===== src/rtl/bg_scroll_ctrl.sv =====
// bg_scroll_ctrl
//   Scroll sequencer for the background-strip ROM. A small game-state FSM
//   holds a per-frame horizontal scroll offset. The ROM address for the
//   current VGA pixel is built from that offset and the counters, with the
//   column wrapped to the image width. The address is registered, and a
//   band-valid flag is delayed by two edges so that it lines up with the
//   one-cycle read latency of the synchronous ROM.
//
// Ports
//   clk            pixel clock; all state changes on its rising edge
//   rst_n          synchronous active-low reset
//   hcounter       VGA horizontal counter (11 bits)
//   vcounter       VGA vertical counter (11 bits)
//   game_start     one-cycle pulse: IDLE -> RUN
//   game_over      one-cycle pulse: RUN -> FREEZE
//   game_reset     one-cycle pulse: RUN/FREEZE -> IDLE, offset cleared
//   speed          (only with BG_SCROLL_SPEED_EN) per-tick increment minus one
//   addra          registered ROM address (15 bits)
//   band_valid     ROM data on the bus belongs to the strip pixel
//   scroll_offset  current offset, 0..IMG_W-1
//   run_state      FSM state: 00 IDLE, 01 RUN, 10 FREEZE
//
// Build option
//   BG_SCROLL_SPEED_EN: when defined, adds the speed[1:0] input. Each tick
//   in RUN then advances the offset by speed+1 instead of STEP.
module bg_scroll_ctrl #(
    parameter int BAND_TOP   = 310,
    parameter int BAND_BOT   = 450,
    parameter int H_ACTIVE   = 640,
    parameter int IMG_W      = 320,
    parameter int FRAME_LINE = 480,
    parameter int STEP       = 1
) (
    input  logic        clk,
    input  logic        rst_n,
    input  logic [10:0] hcounter,
    input  logic [10:0] vcounter,
    input  logic        game_start,
    input  logic        game_over,
    input  logic        game_reset,
`ifdef BG_SCROLL_SPEED_EN
    input  logic [1:0]  speed,
`endif
    output logic [14:0] addra,
    output logic        band_valid,
    output logic [8:0]  scroll_offset,
    output logic [1:0]  run_state
);

    localparam logic [1:0] S_IDLE   = 2'b00;
    localparam logic [1:0] S_RUN    = 2'b01;
    localparam logic [1:0] S_FREEZE = 2'b10;

    logic [1:0]  state_q, state_d;
    logic [8:0]  offset_q, offset_d;
    logic [14:0] addr_q, addr_d;
    logic        v1_q, valid_q;

    logic        frame_tick;
    logic [9:0]  inc;
    logic [9:0]  off_sum;
    logic [8:0]  off_next;

    // Fires once per frame, on a line outside active video, so the offset
    // is constant across every visible pixel.
    assign frame_tick = (vcounter == 11'(FRAME_LINE)) && (hcounter == 11'd0);

`ifdef BG_SCROLL_SPEED_EN
    assign inc = {8'd0, speed} + 10'd1;
`else
    assign inc = 10'(STEP);
`endif

    // The increment never exceeds IMG_W, so a single subtraction wraps.
    assign off_sum  = {1'b0, offset_q} + inc;
    assign off_next = (off_sum >= 10'(IMG_W)) ? 9'(off_sum - 10'(IMG_W))
                                              : off_sum[8:0];

    // Priority: game_reset > game_over > game_start > frame_tick.
    always_comb begin
        state_d  = state_q;
        offset_d = offset_q;
        case (state_q)
            S_IDLE: begin
                offset_d = '0;
                if (!game_reset && game_start) state_d = S_RUN;
            end
            S_RUN: begin
                if (game_reset) begin
                    state_d  = S_IDLE;
                    offset_d = '0;
                end else if (game_over) begin
                    state_d = S_FREEZE;
                end else if (frame_tick) begin
                    offset_d = off_next;
                end
            end
            S_FREEZE: begin
                if (game_reset) begin
                    state_d  = S_IDLE;
                    offset_d = '0;
                end
            end
            default: begin
                state_d  = S_IDLE;
                offset_d = '0;
            end
        endcase
    end

    // Address generation. The ROM image is stored at half resolution, so
    // both counters are halved before they index it.
    logic        in_band;
    logic [9:0]  col_sum, col, row;

    assign in_band = (hcounter < 11'(H_ACTIVE)) &&
                     (vcounter >= 11'(BAND_TOP)) &&
                     (vcounter < 11'(BAND_BOT));
    assign col_sum = hcounter[10:1] + {1'b0, offset_q};
    assign col     = (col_sum >= 10'(IMG_W)) ? col_sum - 10'(IMG_W) : col_sum;
    assign row     = vcounter[10:1] - 10'(BAND_TOP / 2);
    assign addr_d  = in_band ? (15'(row) * 15'(IMG_W) + 15'(col)) : 15'd0;

    always_ff @(posedge clk) begin
        if (!rst_n) begin
            state_q  <= S_IDLE;
            offset_q <= '0;
            addr_q   <= '0;
            v1_q     <= 1'b0;
            valid_q  <= 1'b0;
        end else begin
            state_q  <= state_d;
            offset_q <= offset_d;
            addr_q   <= addr_d;
            // The first stage follows the address register. The second
            // stage follows the ROM output register.
            v1_q     <= in_band;
            valid_q  <= v1_q;
        end
    end

    assign addra         = addr_q;
    assign band_valid    = valid_q;
    assign scroll_offset = offset_q;
    assign run_state     = state_q;

endmodule


===== config.mk =====
export PLATFORM = ihp-sg13g2
export DESIGN_NAME = bg_scroll_ctrl
export DESIGN_NICKNAME = d
export VERILOG_FILES = /design/src/rtl/bg_scroll_ctrl.sv
export SDC_FILE = /design/constraint.sdc
export NUM_CORES = 1
export LEC_CHECK = 0
export BUFFER_PORTS_ARGS = -buffer_cell sg13g2_buf_2
export CAP_MARGIN = 20
export CORE_AREA = 24 24 147 150
export CTS_CLUSTER_DIAMETER = 80
export DETAILED_ROUTE_END_ITERATION = 10
export DIE_AREA = 0 0 171 174
export SYNTH_ARGS = -nofsm -noshare
export SYNTH_HDL_FRONTEND = slang
export SYNTH_SLANG_ARGS = --single-unit

===== constraint.sdc =====
create_clock -name clk -period 2.3 [get_ports clk]
set_input_delay 0.115 -clock clk [delete_from_list [all_inputs] [get_ports clk]]
set_output_delay 0.115 -clock clk [all_outputs]
set_load 0.03 [all_outputs]

==> results of run 1 <==
==> cells in the mapped netlist (3+ instances only) <==
cell type / count / area (µm²)
nor2_1: 46 / 334
a21oi_1: 27 / 245
xor2_1: 6 / 87.1
nor2_2: 4 / 43.5
nand2b_1: 11 / 99.8
buf_8: 8 / 189
nor4_1: 9 / 98.0
a22oi_1: 7 / 75.9
and2_1: 16 / 145
a221oi_1: 4 / 58.1
xnor2_1: 31 / 450
mux2_1: 6 / 109
nand3_1: 12 / 109
a21o_1: 7 / 88.9
buf_1: 12 / 87.1
nor2b_1: 7 / 63.5
nor3_1: 13 / 118
inv_1: 19 / 103
buf_2: 3 / 27.2
dfrbpq_1: 28 / 1370
and3_1: 8 / 102
o21ai_1: 34 / 308
nand4_1: 6 / 65.3
nand2_1: 38 / 276
or2_1: 4 / 36.3
buf_4: 11 / 160
==> worst max-delay path by stage <==
| stage | endpoint | slack, ns | cells after the start |
|---|---|---|---|
| after detailed placement | addra[14]$_SDFF_PN0_ | -0.16 | 18 |
| after floorplan | addra[13]$_SDFF_PN0_ | -0.10 | 19 |
| final | addra[14]$_SDFF_PN0_ | -0.16 | 17 |
| after global routing | addra[11]$_SDFF_PN0_ | -0.35 | 18 |
| after CTS | addra[14]$_SDFF_PN0_ | -0.13 | 17 |
| after global placement | addra[14]$_SDFF_PN0_ | -0.07 | 18 |
==> flip-flops by register name (all words and copies together), names as in the netlist <==
name and flops:
addra 15, band_valid 1, run_state 2, scroll_offset 9, v1_q 1
==> through the flow <==
step           setup WS, ns  total power [mW]
6_report             -0.158              1.09
5_1_grt              -0.348              1.14
4_1_cts              -0.125              1.10
3_5_place_dp         -0.164             0.888
3_3_place_gp        -0.0740             0.883
2_1_floorplan        -0.104             0.835
==> cell type report <==
type / instances / area share, %
repair buffers: 127 / 17.6
tie cells: 28 / 3.36
inverters: 20 / 1.83
flip-flops and latches: 28 / 22.8
multi-input cells: 311 / 52.9
clock buffers: 8 / 1.56
==> worst max-delay path, stage by stage, from the launching register on <==
cell and delay (ns):
dfrbpq_2 0.21, a22oi_1 0.09, o21ai_1 0.19, a21o_2 0.18
a21oi_2 0.06, nor4_2 0.15, buf_4 0.15, buf_8 0.08
mux2_1 0.18, nor4_2 0.11, nor2_2 0.09, nand4_1 0.05
nand3_1 0.09, or4_2 0.28, a21oi_2 0.12, o21ai_1 0.10
a21o_1 0.13, a21oi_2 0.06
==> placed cells by master, fill, tap and decap left out, drive strengths merged, types with 10 or more instances in the layout <==
master	count
a21oi	29
o21ai	34
nor3	13
xnor2	31
buf	135
nand2b	11
nor2	50
nor4	10
nand3	12
dfrbpq	28
tiehi	28
and2	16
inv	20
nand2	38
==> power groups by stage <==
stage               logic, mW  registers (mW)  clock network, mW
floorplan               0.162           0.673                  0
global placement        0.212           0.671                  0
detailed placement      0.217           0.671                  0
CTS                     0.220           0.659              0.220
global route            0.248           0.659              0.237
finish                  0.222           0.660              0.208
==> routing by layer <==
layer / track usage (%) / routed length [µm]
Metal2: 12.2 / 5830
Metal5: 0 / 0
Metal3: 7.43 / 4640
Metal4: 0.0442 / 368
==> kinds of logic after synthesis <==
logic type | synth area share (%)
and+or+nand+nor | 31.6
other | 0.141
xor gates and xnor gates | 10.4
DFF | 26.7
AOI/OAI and AO/OA | 16.2
buffers and inverters | 12.0
muxes | 2.89
==> timing repair <==
item                       in CTS  in global routing
setup endpoints to repair       6                  8
hold buffers                    0                  0
setup buffers                   4                  1
resized for setup               3                  8
pin swaps                      10                  7
==> reports/metrics.csv, run 1 <==
stage,metric,value,unit
status,status,"finished, violations left",
status,failing checks,setup timing,
critical_path,critical path class,reg -> reg,
timing,RSZ-0062 raised after global routing,yes,
timing,Slew @ Worst Pin,0.246,ns
floorplanning,die height,174,µm
cells_and_area,Inserted Diodes,0,
placement,routability cong.,0.503,
clocking,CTS tree,built,
floorplanning,row count,32,
cells_and_area,design area,6060,µm²
drt,wire length per cell,20.8,µm
hold_path,Min-Delay Endpoint,run_state[1]$_SDFFE_PN0P_,
clocking,clk root buf,buf_4,
global_route,first-pass GRT wire length,17.2,mm
drt,DRC Markers,0,
cells_and_area,multi-input logic area,3200,µm²
floorplanning,die area,29800,µm²
synth,Mapped Cells,395,
floorplanning,# IOs,54,
timing,min cycle time layout,2.46,ns
drt,via count,2898,
timing,clock skew,0.00160,ns
global_route,initial antenna violation count,0,
placement,port bufs,53,
global_route,largest net degree at the start of global routing,9,
power,clock power share,19.1,%
timing,Hold WS,0.0982,ns
critical_path,"Req. time, crit path",2.38,ns
cells_and_area,Util after Layout,40.7,%
global_route,total gr overflow,0,
power,Internal,852,µW
timing,slew margin rel.,90.2,%
power,sw power,238,µW
clocking,CTS Buf Count,5,
synth,Seq cells post-synth,28,
cells_and_area,Layout area overhead,17.8,%
cells_and_area,Register Area,1380,µm²
critical_path,Critical Path AT,2.54,ns
cells_and_area,FILL cells,994,
drt,vias per cell,5.55,
synth,syn_area_per_cell,13.0,µm²
floorplanning,num tapcells,0,
cells_and_area,fin cells,522,
floorplanning,core area,14900,µm²
clocking,CTS H-tree lvls,2,
critical_path,CP Launch Type,flip-flop,
timing,slack of the critical path,-0.158,ns
clocking,Worst-Skew Late Latency,0.20,ns
hold_path,hold path startpoint,game_over,
synth,Netlist Area Pre-Place,5140,µm²
hold_path,hold crit path type,in -> reg,
placement,DP Cell Count,510,
cells_and_area,share of layout cells above drive strength 1,18.4,%
power,sequential share of power,60.6,%
power,LEAKAGE,567,nW
timing,Fin. Hold Viols,0,
critical_path,worst r2r path cells,17,
synth,post-synthesis sequential area ratio,26.7,%
drt,drt total wl,10.8,mm
synth,Synthesis Warnings,1,
clocking,clk sinks,28,
cells_and_area,fin nets,548,
clocking,Clock transition at path regs,0.05,ns
critical_path,reg2reg end,addra[14]$_SDFF_PN0_,
drt,DRT antenna net count,0,
drt,drt first-iter violations,171,
critical_path,reg-to-reg critical path startpoint,scroll_offset[1]$_SDFFE_PN0P_,
floorplanning,Die Width,171,µm
global_route,vias in the first global route,2858,
timing,fmax,407,MHz
timing,"Period Utilization, post-route",107,%
power,Peak VDD IR,0.00281,V
drt,Pre-antenna DRT Iters,4,
timing,final setup TNS,-0.626,ns
clocking,Max Root-Sink Buffers,2,
global_route,total track usage,4.80,%
timing,final setup fails,5,
timing,"Slew Viols, Final",0,
power,Comb pwr share,20.3,%
critical_path,critical path startpoint,scroll_offset[1]$_SDFFE_PN0P_,
power,PD cells,180,nW/µm²
power,Net Sw Frac,21.8,%
job,max cap viols,0,
critical_path,CP Max Fanout,6,
floorplanning,Starting Density,34.6,%
placement,Post-DP Area,5860,µm²
hold_path,Hold Path Stages,3,
critical_path,"setup slack, reg-to-reg",-0.16,ns
critical_path,Worst Setup End Kind,flip-flop,
placement,Final HPWL DP,9.02,mm
synth,Netlist cell types,39,
synth,Post-synth top flop,dfrbpq_1,
timing,max-fanout violation count,0,
Note: power is estimated with default switching activity, not from simulation.
==> inputs of run 2 (changes only) <==
--- a/config.mk
+++ b/config.mk
@@ -5,12 +5,13 @@
 export SDC_FILE = /design/constraint.sdc
 export NUM_CORES = 1
 export LEC_CHECK = 0
-export BUFFER_PORTS_ARGS = -buffer_cell sg13g2_buf_2
 export CAP_MARGIN = 20
 export CORE_AREA = 24 24 147 150
 export CTS_CLUSTER_DIAMETER = 80
 export DETAILED_ROUTE_END_ITERATION = 10
 export DIE_AREA = 0 0 171 174
+export DONT_BUFFER_PORTS = 1
+export SETUP_SLACK_MARGIN = 0.5
 export SYNTH_ARGS = -nofsm -noshare
 export SYNTH_HDL_FRONTEND = slang
 export SYNTH_SLANG_ARGS = --single-unit
==> run 2 against run 1 <==
Compared with the run above:
- the flow still finishes with violations (setup timing)
- combinational power decreased by 19%
- fmax about the same
- worst setup slack improved by 0.0013 ns
- sequential power about the same
- worst hold slack got worse by 0.079 ns
- count of clock-buffer cells in the layout unchanged
- global-route usage increased by 0.29 points
- design area decreased by 8.2%
- via count decreased by 4.9%
- flip-flop and latch count unchanged
- core utilization decreased by 3.4 points
==> reports/metrics.csv, run 2 (synthesis results as in run 1) <==
stage,metric,value,unit,change
status,status,"finished, violations left",,
status,failing checks,setup timing,,
global_route,first-pass GRT wire length,17.8,mm,+3.3%
cells_and_area,fin cells,462,,-11%
drt,drt total wl,11.1,mm,+2.6%
timing,fmax,407,MHz,about the same
clocking,clk root buf,buf_4,,
floorplanning,die area,29800,µm²,unchanged
floorplanning,core area,14900,µm²,unchanged
timing,Slew @ Worst Pin,0.296,ns,+0.0498 ns
cells_and_area,Util after Layout,37.4,%,-3.4 points
clocking,clk sinks,28,,unchanged
timing,RSZ-0062 raised after global routing,yes,,
clocking,CTS tree,built,,
global_route,total track usage,5.09,%,+0.29 points
drt,drt first-iter violations,140,,-18%
critical_path,Worst Setup End Kind,flip-flop,,
cells_and_area,share of layout cells above drive strength 1,9.31,%,-9.1 points
cells_and_area,highest-count cells in the layout ignoring fill and taps,"buf_1, nor2_1, nand2_1",,
floorplanning,die height,174,µm,unchanged
power,Peak VDD IR,0.00518,V,+84%
power,PD cells,190,nW/µm²,+5.7%
timing,max-fanout violation count,0,,unchanged
drt,DRC Markers,0,,unchanged
timing,final setup TNS,-0.772,ns,-0.146 ns
clocking,CTS Buf Count,5,,unchanged
clocking,Worst-Skew Late Latency,0.20,ns,about the same
critical_path,Critical Path AT,2.55,ns,about the same
critical_path,CP Launch Type,flip-flop,,
global_route,largest net degree at the start of global routing,18,,+9
cells_and_area,Layout area overhead,8.12,%,
power,total chip power,1.06,mW,-3.0%
clocking,Max Root-Sink Buffers,2,,unchanged
timing,final setup fails,7,,+2
floorplanning,row count,32,,unchanged
cells_and_area,flip-flop count of the largest register after layout,15,,unchanged
drt,DR WL Metal3,5.02,mm,+8.2%
timing,"Slew Viols, Final",0,,unchanged
cells_and_area,Inserted Diodes,0,,unchanged
placement,Final HPWL DP,8.68,mm,-3.8%
hold_path,hold crit path type,in -> reg,,
timing,clock skew,0.00733,ns,+0.00573 ns
drt,DRT antenna net count,0,,unchanged
floorplanning,# IOs,54,,unchanged
critical_path,CP Max Fanout,6,,unchanged
global_route,total gr overflow,0,,unchanged
floorplanning,num tapcells,0,,unchanged
drt,Pre-antenna DRT Iters,4,,unchanged
floorplanning,Die Width,171,µm,unchanged
power,LEAKAGE,598,nW,+5.6%
clocking,CTS H-tree lvls,2,,unchanged
placement,DP Cell Count,432,,-15%
global_route,vias in the first global route,2676,,-6.4%
timing,min cycle time layout,2.46,ns,-0.00132 ns
drt,via count,2757,,-4.9%
placement,DP Worst Slack,-0.139,ns,+0.0250 ns
drt,WL Metal4,348,µm,-5.4%
timing,slack of the critical path,-0.157,ns,+0.00132 ns
timing,"Period Utilization, post-route",107,%,about the same
job,max cap viols,0,,unchanged
timing,slew margin rel.,88.2,%,-2.0 points
global_route,initial antenna violation count,0,,unchanged
clocking,Clock transition at path regs,0.06,ns,about the same
floorplanning,Starting Density,34.6,%,unchanged
drt,wire length per cell,24.1,µm,+16%
drt,wire length on Metal2,5.75,mm,-1.3%
drt,vias per cell,5.97,,+7.5%
placement,port bufs,0,,-100%
timing,Fin. Hold Viols,0,,unchanged
critical_path,critical path class,reg -> reg,,
cells_and_area,"most common cell after layout, fill and taps aside",buf_1,,
critical_path,"Req. time, crit path",2.40,ns,+0.02 ns
cells_and_area,fin nets,488,,-11%
placement,routability cong.,0.500,,-0.66%
## run 2: cell types whose count changed in the layout (fill, tap and decap cells not counted)
| cell | change |
|---|---|
| buf_2 | -52 |
| buf_1 | -12 |
| dlygate4sd3_1 | +5 |
| nor2_1 | +2 |
| nor2_2 | -2 |
| a21oi_1 | -1 |
| a21oi_2 | +1 |
| buf_8 | -1 |
| nand2_1 | -1 |
| nand2_2 | +1 |
## run 2: routing by layer
layer   part of all wire [%]  vias up  track usage, %
Metal1                     -     1452               -
Metal5                     0        -               0
Metal2                    52     1234            12.9
Metal4                   3.1        0           0.103
Metal3                    45       71            7.84
## run 2: repair_timing
| item | 4_1_cts | 5_1_grt |
|---|---|---|
| setup buffers | 13 | 4 |
| endpoints found under the hold margin | 4 | 2 |
| gates resized for setup | 7 | 3 |
| hold buffers | 3 | 2 |
| setup endpoints to repair | 9 | 9 |
| pin swaps | 10 | 3 |
## run 2: cell type report
type	instances	area [µm²]
Timing Repair Buffer	67	566
Fill cell	983	9310
Multi-Input combinational cell	311	3200
Tie cell	28	203
Inverter	20	111
Sequential cell	28	1380
Clock buffer	8	94.3
## run 2: critical path, cell delays in order, from the launching register on
cell	delay, ns
dfrbpq_2	0.20
a22oi_1	0.10
o21ai_1	0.21
a21o_2	0.19
a21oi_2	0.06
nor4_2	0.14
buf_4	0.15
a21oi_2	0.08
or4_1	0.24
a221oi_1	0.14
buf_2	0.13
nand4_1	0.10
nand3_1	0.05
or4_2	0.12
a21oi_2	0.08
o21ai_1	0.15
xnor2_1	0.11
and2_1	0.09
## run 2: report_power, final
part	switching [mW]	internal (mW)
clock network	0.119	0.0955
registers	0.00447	0.659
logic	0.0932	0.0856
## run 2: metrics by stage
| stage | instance area [µm²] | hold slack [ns] |
|---|---|---|
| floorplan | 5370 | 0.213 |
| global placement | 5190 | 0.210 |
| detailed placement | 5190 | 0.213 |
| CTS | 5490 | 0.000658 |
| global route | 5560 | 0.00812 |
| finish | 5560 | 0.0194 |
## run 2: worst paths after layout
path	slack, ns	depth (start not counted)	to	startpoint
hold / removal	0.02	2	run_state[1]$_SDFFE_PN0P_	rst_n
hold reg to reg	0.27	1	band_valid$_SDFF_PN0_	v1_q$_SDFF_PN0_
setup / recovery	-0.16	17	addra[13]$_SDFF_PN0_	scroll_offset[1]$_SDFFE_PN0P_
setup reg to reg	-0.16	17	addra[13]$_SDFF_PN0_	scroll_offset[1]$_SDFFE_PN0P_
==> inputs of run 3 (changes only) <==
--- a/config.mk
+++ b/config.mk
@@ -5,11 +5,12 @@
 export SDC_FILE = /design/constraint.sdc
 export NUM_CORES = 1
 export LEC_CHECK = 0
+export ABC_AREA = 1
 export CAP_MARGIN = 20
-export CORE_AREA = 24 24 147 150
+export CORE_AREA = 24 24 128 131
 export CTS_CLUSTER_DIAMETER = 80
 export DETAILED_ROUTE_END_ITERATION = 10
-export DIE_AREA = 0 0 171 174
+export DIE_AREA = 0 0 152 155
 export DONT_BUFFER_PORTS = 1
 export SETUP_SLACK_MARGIN = 0.5
 export SYNTH_ARGS = -nofsm -noshare
==> run 3 against run 2 <==
Compared with the run above:
- the run still ends with setup timing unresolved
- count of clock-buffer cells in the layout stayed put
- clock skew increased by 0.0019 ns
- flip-flop and latch count is the same
- sequential share of layout area decreased by 0.44 points
- via count increased by 3.0%
- first-iteration DRC count up 37%
- critical path type unchanged
- critical endpoint is now addra[4]$_SDFF_PN0_
==> reports/metrics.csv, run 3 <==
stage,metric,value,unit,change
timing,"Period Utilization, post-route",117,%,+10 points
timing,RSZ-0062 raised after global routing,yes,,
cells_and_area,multi-input logic area,2240,µm²,-30%
drt,DRT antenna net count,0,,unchanged
global_route,vias in the first global route,2598,,-2.9%
timing,Slew @ Worst Pin,0.404,ns,+0.108 ns
drt,DRC Markers,0,,unchanged
cells_and_area,FILL cells,596,,-39%
cells_and_area,"most common cell after layout, fill and taps aside",buf_1,,
placement,DP Worst Slack,0.111,ns,+0.251 ns
timing,slew margin rel.,83.9,%,-4.3 points
critical_path,Worst Setup End Kind,flip-flop,,
timing,Hold WS,0.00847,ns,-0.0109 ns
drt,Pre-antenna DRT Iters,4,,unchanged
placement,Final HPWL DP,6.38,mm,-26%
clocking,CTS Buf Count,5,,unchanged
floorplanning,# IOs,54,,unchanged
clocking,Max Root-Sink Buffers,2,,unchanged
synth,Synthesis Warnings,1,,unchanged
critical_path,Crit path largest cell delay,0.20,ns,-0.04 ns
drt,vias per cell,5.68,,-4.8%
global_route,initial antenna violation count,0,,unchanged
timing,clock skew,0.00926,ns,+0.00193 ns
drt,wire length on Metal2,6.32,mm,+9.9%
critical_path,worst r2r path cells,32,,+15
status,status,"finished, violations left",,
cells_and_area,Util after Layout,53.4,%,+16 points
drt,drt first-iter violations,192,,+37%
synth,"count leader, synth",nand2_1,,
critical_path,"setup slack, reg-to-reg",-0.39,ns,-0.23 ns
drt,DR top layer,Metal5,,
critical_path,CP Max Fanout,2,,-4
drt,drt total wl,12.6,mm,+13%
placement,routability cong.,0.552,,+10%
clocking,CTS H-tree lvls,2,,unchanged
synth,share of the synthesized area in the top cell type,37.0,%,+10 points
critical_path,"Req. time, crit path",2.39,ns,about the same
clocking,Clock transition at path regs,0.06,ns,about the same
drt,DR WL Metal3,4.68,mm,-6.7%
cells_and_area,fin cells,500,,+8.2%
timing,min cycle time layout,2.69,ns,+0.232 ns
timing,final setup fails,15,,+8
floorplanning,die height,155,µm,-11%
critical_path,Critical Path AT,2.78,ns,+0.23 ns
job,max cap viols,0,,unchanged
power,Peak VDD IR,0.00239,V,-54%
placement,Post-DP Area,3960,µm²,-24%
drt,wire length per cell,25.2,µm,+4.6%
drt,via count,2840,,+3.0%
synth,Netlist cell types,23,,-41%
cells_and_area,share of layout cells above drive strength 1,22.4,%,+13 points
floorplanning,row count,27,,-16%
critical_path,critical path class,reg -> reg,,
clocking,CTS tree,built,,
critical_path,"most used cell, CP",buf_1,,
timing,fmax,372,MHz,-8.6%
power,PD cells,196,nW/µm²,+3.2%
critical_path,reg-to-reg critical path startpoint,scroll_offset[0]$_SDFFE_PN0P_,,
cells_and_area,Inserted Diodes,0,,unchanged
power,LEAKAGE,340,nW,-43%
critical_path,CP Launch Type,flip-flop,,
cells_and_area,flip-flop count of the largest register after layout,15,,unchanged
hold_path,hold path startpoint,rst_n,,
status,failing checks,setup timing,,
hold_path,hold crit path type,in -> reg,,
critical_path,CP bufs+invs,23,,+21
cells_and_area,fin nets,526,,+7.8%
placement,DP Cell Count,321,,-26%
floorplanning,num tapcells,0,,unchanged
critical_path,reg2reg end,addra[4]$_SDFF_PN0_,,
critical_path,"CP delay by family, top",buffers and inverters,,
timing,Fin. Hold Viols,0,,unchanged
clocking,Worst-Skew Late Latency,0.20,ns,about the same
synth,post-synthesis sequential area ratio,37.0,%,+10 points
cells_and_area,design area,5650,µm²,+1.7%
floorplanning,Die Width,152,µm,-11%
critical_path,crit path max-delay cell type,dfrbpq_2,,
global_route,largest net degree at the start of global routing,10,,-8
synth,Seq cells post-synth,28,,unchanged
drt,WL Metal4,1.57,mm,+350%
cells_and_area,Layout area overhead,52.3,%,
timing,"Slew Viols, Final",0,,unchanged
global_route,total track usage,6.50,%,+1.4 points
synth,Netlist Area Pre-Place,3710,µm²,-28%
cells_and_area,Register Area,1380,µm²,-0.13%
clocking,clk sinks,28,,unchanged
synth,largest cells by area after synthesis,"dfrbpq_1, nand2_1, a21oi_1",,
floorplanning,die area,23600,µm²,-21%
cells_and_area,highest-count cells in the layout ignoring fill and taps,"buf_1, buf_2, nand2_1",,
hold_path,Min-Delay Endpoint,scroll_offset[6]$_SDFFE_PN0P_,,
synth,syn_area_per_cell,12.9,µm²,-0.70%
timing,max-fanout violation count,0,,unchanged
global_route,first-pass GRT wire length,17.2,mm,-3.1%
floorplanning,Starting Density,35.0,%,+0.47 points
synth,most frequent cells after synthesis,"nand2_1, inv_1, a21oi_1, nor2_1, dfrbpq_1",,
timing,slack of the critical path,-0.389,ns,-0.232 ns
synth,Post-synth top flop,dfrbpq_1,,
synth,Mapped Cells,287,,-27%
synth,"area leader, netlist",dfrbpq_1,,
placement,port bufs,0,,unchanged
clocking,clk root buf,buf_4,,
hold_path,Hold Path Stages,2,,unchanged
global_route,total gr overflow,0,,unchanged
floorplanning,core area,10600,µm²,-29%
==> run 3: how the worst max path moves through the flow <==
| stage | start | endpoint | slack (ns) | cells past startpoint |
|---|---|---|---|---|
| 6_report | scroll_offset[0]$_SDFFE_PN0P_ | addra[4]$_SDFF_PN0_ | -0.39 | 32 |
| 3_5_place_dp | scroll_offset[1]$_SDFFE_PN0P_ | addra[13]$_SDFF_PN0_ | 0.11 | 26 |
| 5_1_grt | scroll_offset[0]$_SDFFE_PN0P_ | addra[4]$_SDFF_PN0_ | -0.46 | 32 |
| 2_1_floorplan | scroll_offset[0]$_SDFFE_PN0P_ | addra[13]$_SDFF_PN0_ | 0.22 | 27 |
| 3_3_place_gp | scroll_offset[1]$_SDFFE_PN0P_ | addra[13]$_SDFF_PN0_ | 0.18 | 27 |
| 4_1_cts | scroll_offset[0]$_SDFFE_PN0P_ | addra[14]$_SDFF_PN0_ | 0.15 | 26 |
==> run 3: layer usage <==
metal | track usage (%) | up-vias
Metal1 | - | 1354
Metal2 | 16.9 | 1266
Metal3 | 8.50 | 212
Metal4 | 1.96 | 8
Metal5 | 0 | -
==> run 3: where the power goes <==
part / internal, mW / switching [mW]
clock: 0.0953 / 0.113
combinational: 0.0962 / 0.138
sequential: 0.661 / 0.00563
==> run 3: cells by family after synthesis <==
| family | count (synthesis) | share of synthesized area, % |
|---|---|---|
| and+or+nand+nor | 148 | 34.7 |
| AOI/OAI and AO/OA | 45 | 11.2 |
| buffers and inverters | 35 | 5.23 |
| xor gates and xnor gates | 30 | 11.7 |
| DFF | 28 | 37.0 |
| other | 1 | 0.196 |
==> run 3: stage by stage <==
stage	total power, mW	TNS [ns]
floorplan	0.828	0
global placement	0.848	0
detailed placement	0.852	0
CTS	1.08	0
global route	1.15	-5.19
finish	1.11	-3.39
==> run 3: what timing repair did <==
action / 4_1_cts / 5_1_grt
hold buffers: 2 / 0
setup buffers: 156 / 13
gates cloned: 0 / 0
pin swaps: 10 / 15
hold endpoints to repair: 2 / 0
gates resized for setup: 8 / 81
setup endpoints to repair: 8 / 18
==> run 3: cell type report <==
class | instances | area share [%]
tie cells | 28 | 3.60
inverters | 34 | 3.50
multi-input cells | 223 | 39.6
repair buffers | 179 | 27.2
flip-flops and latches | 28 | 24.4
clock buffers | 8 | 1.67
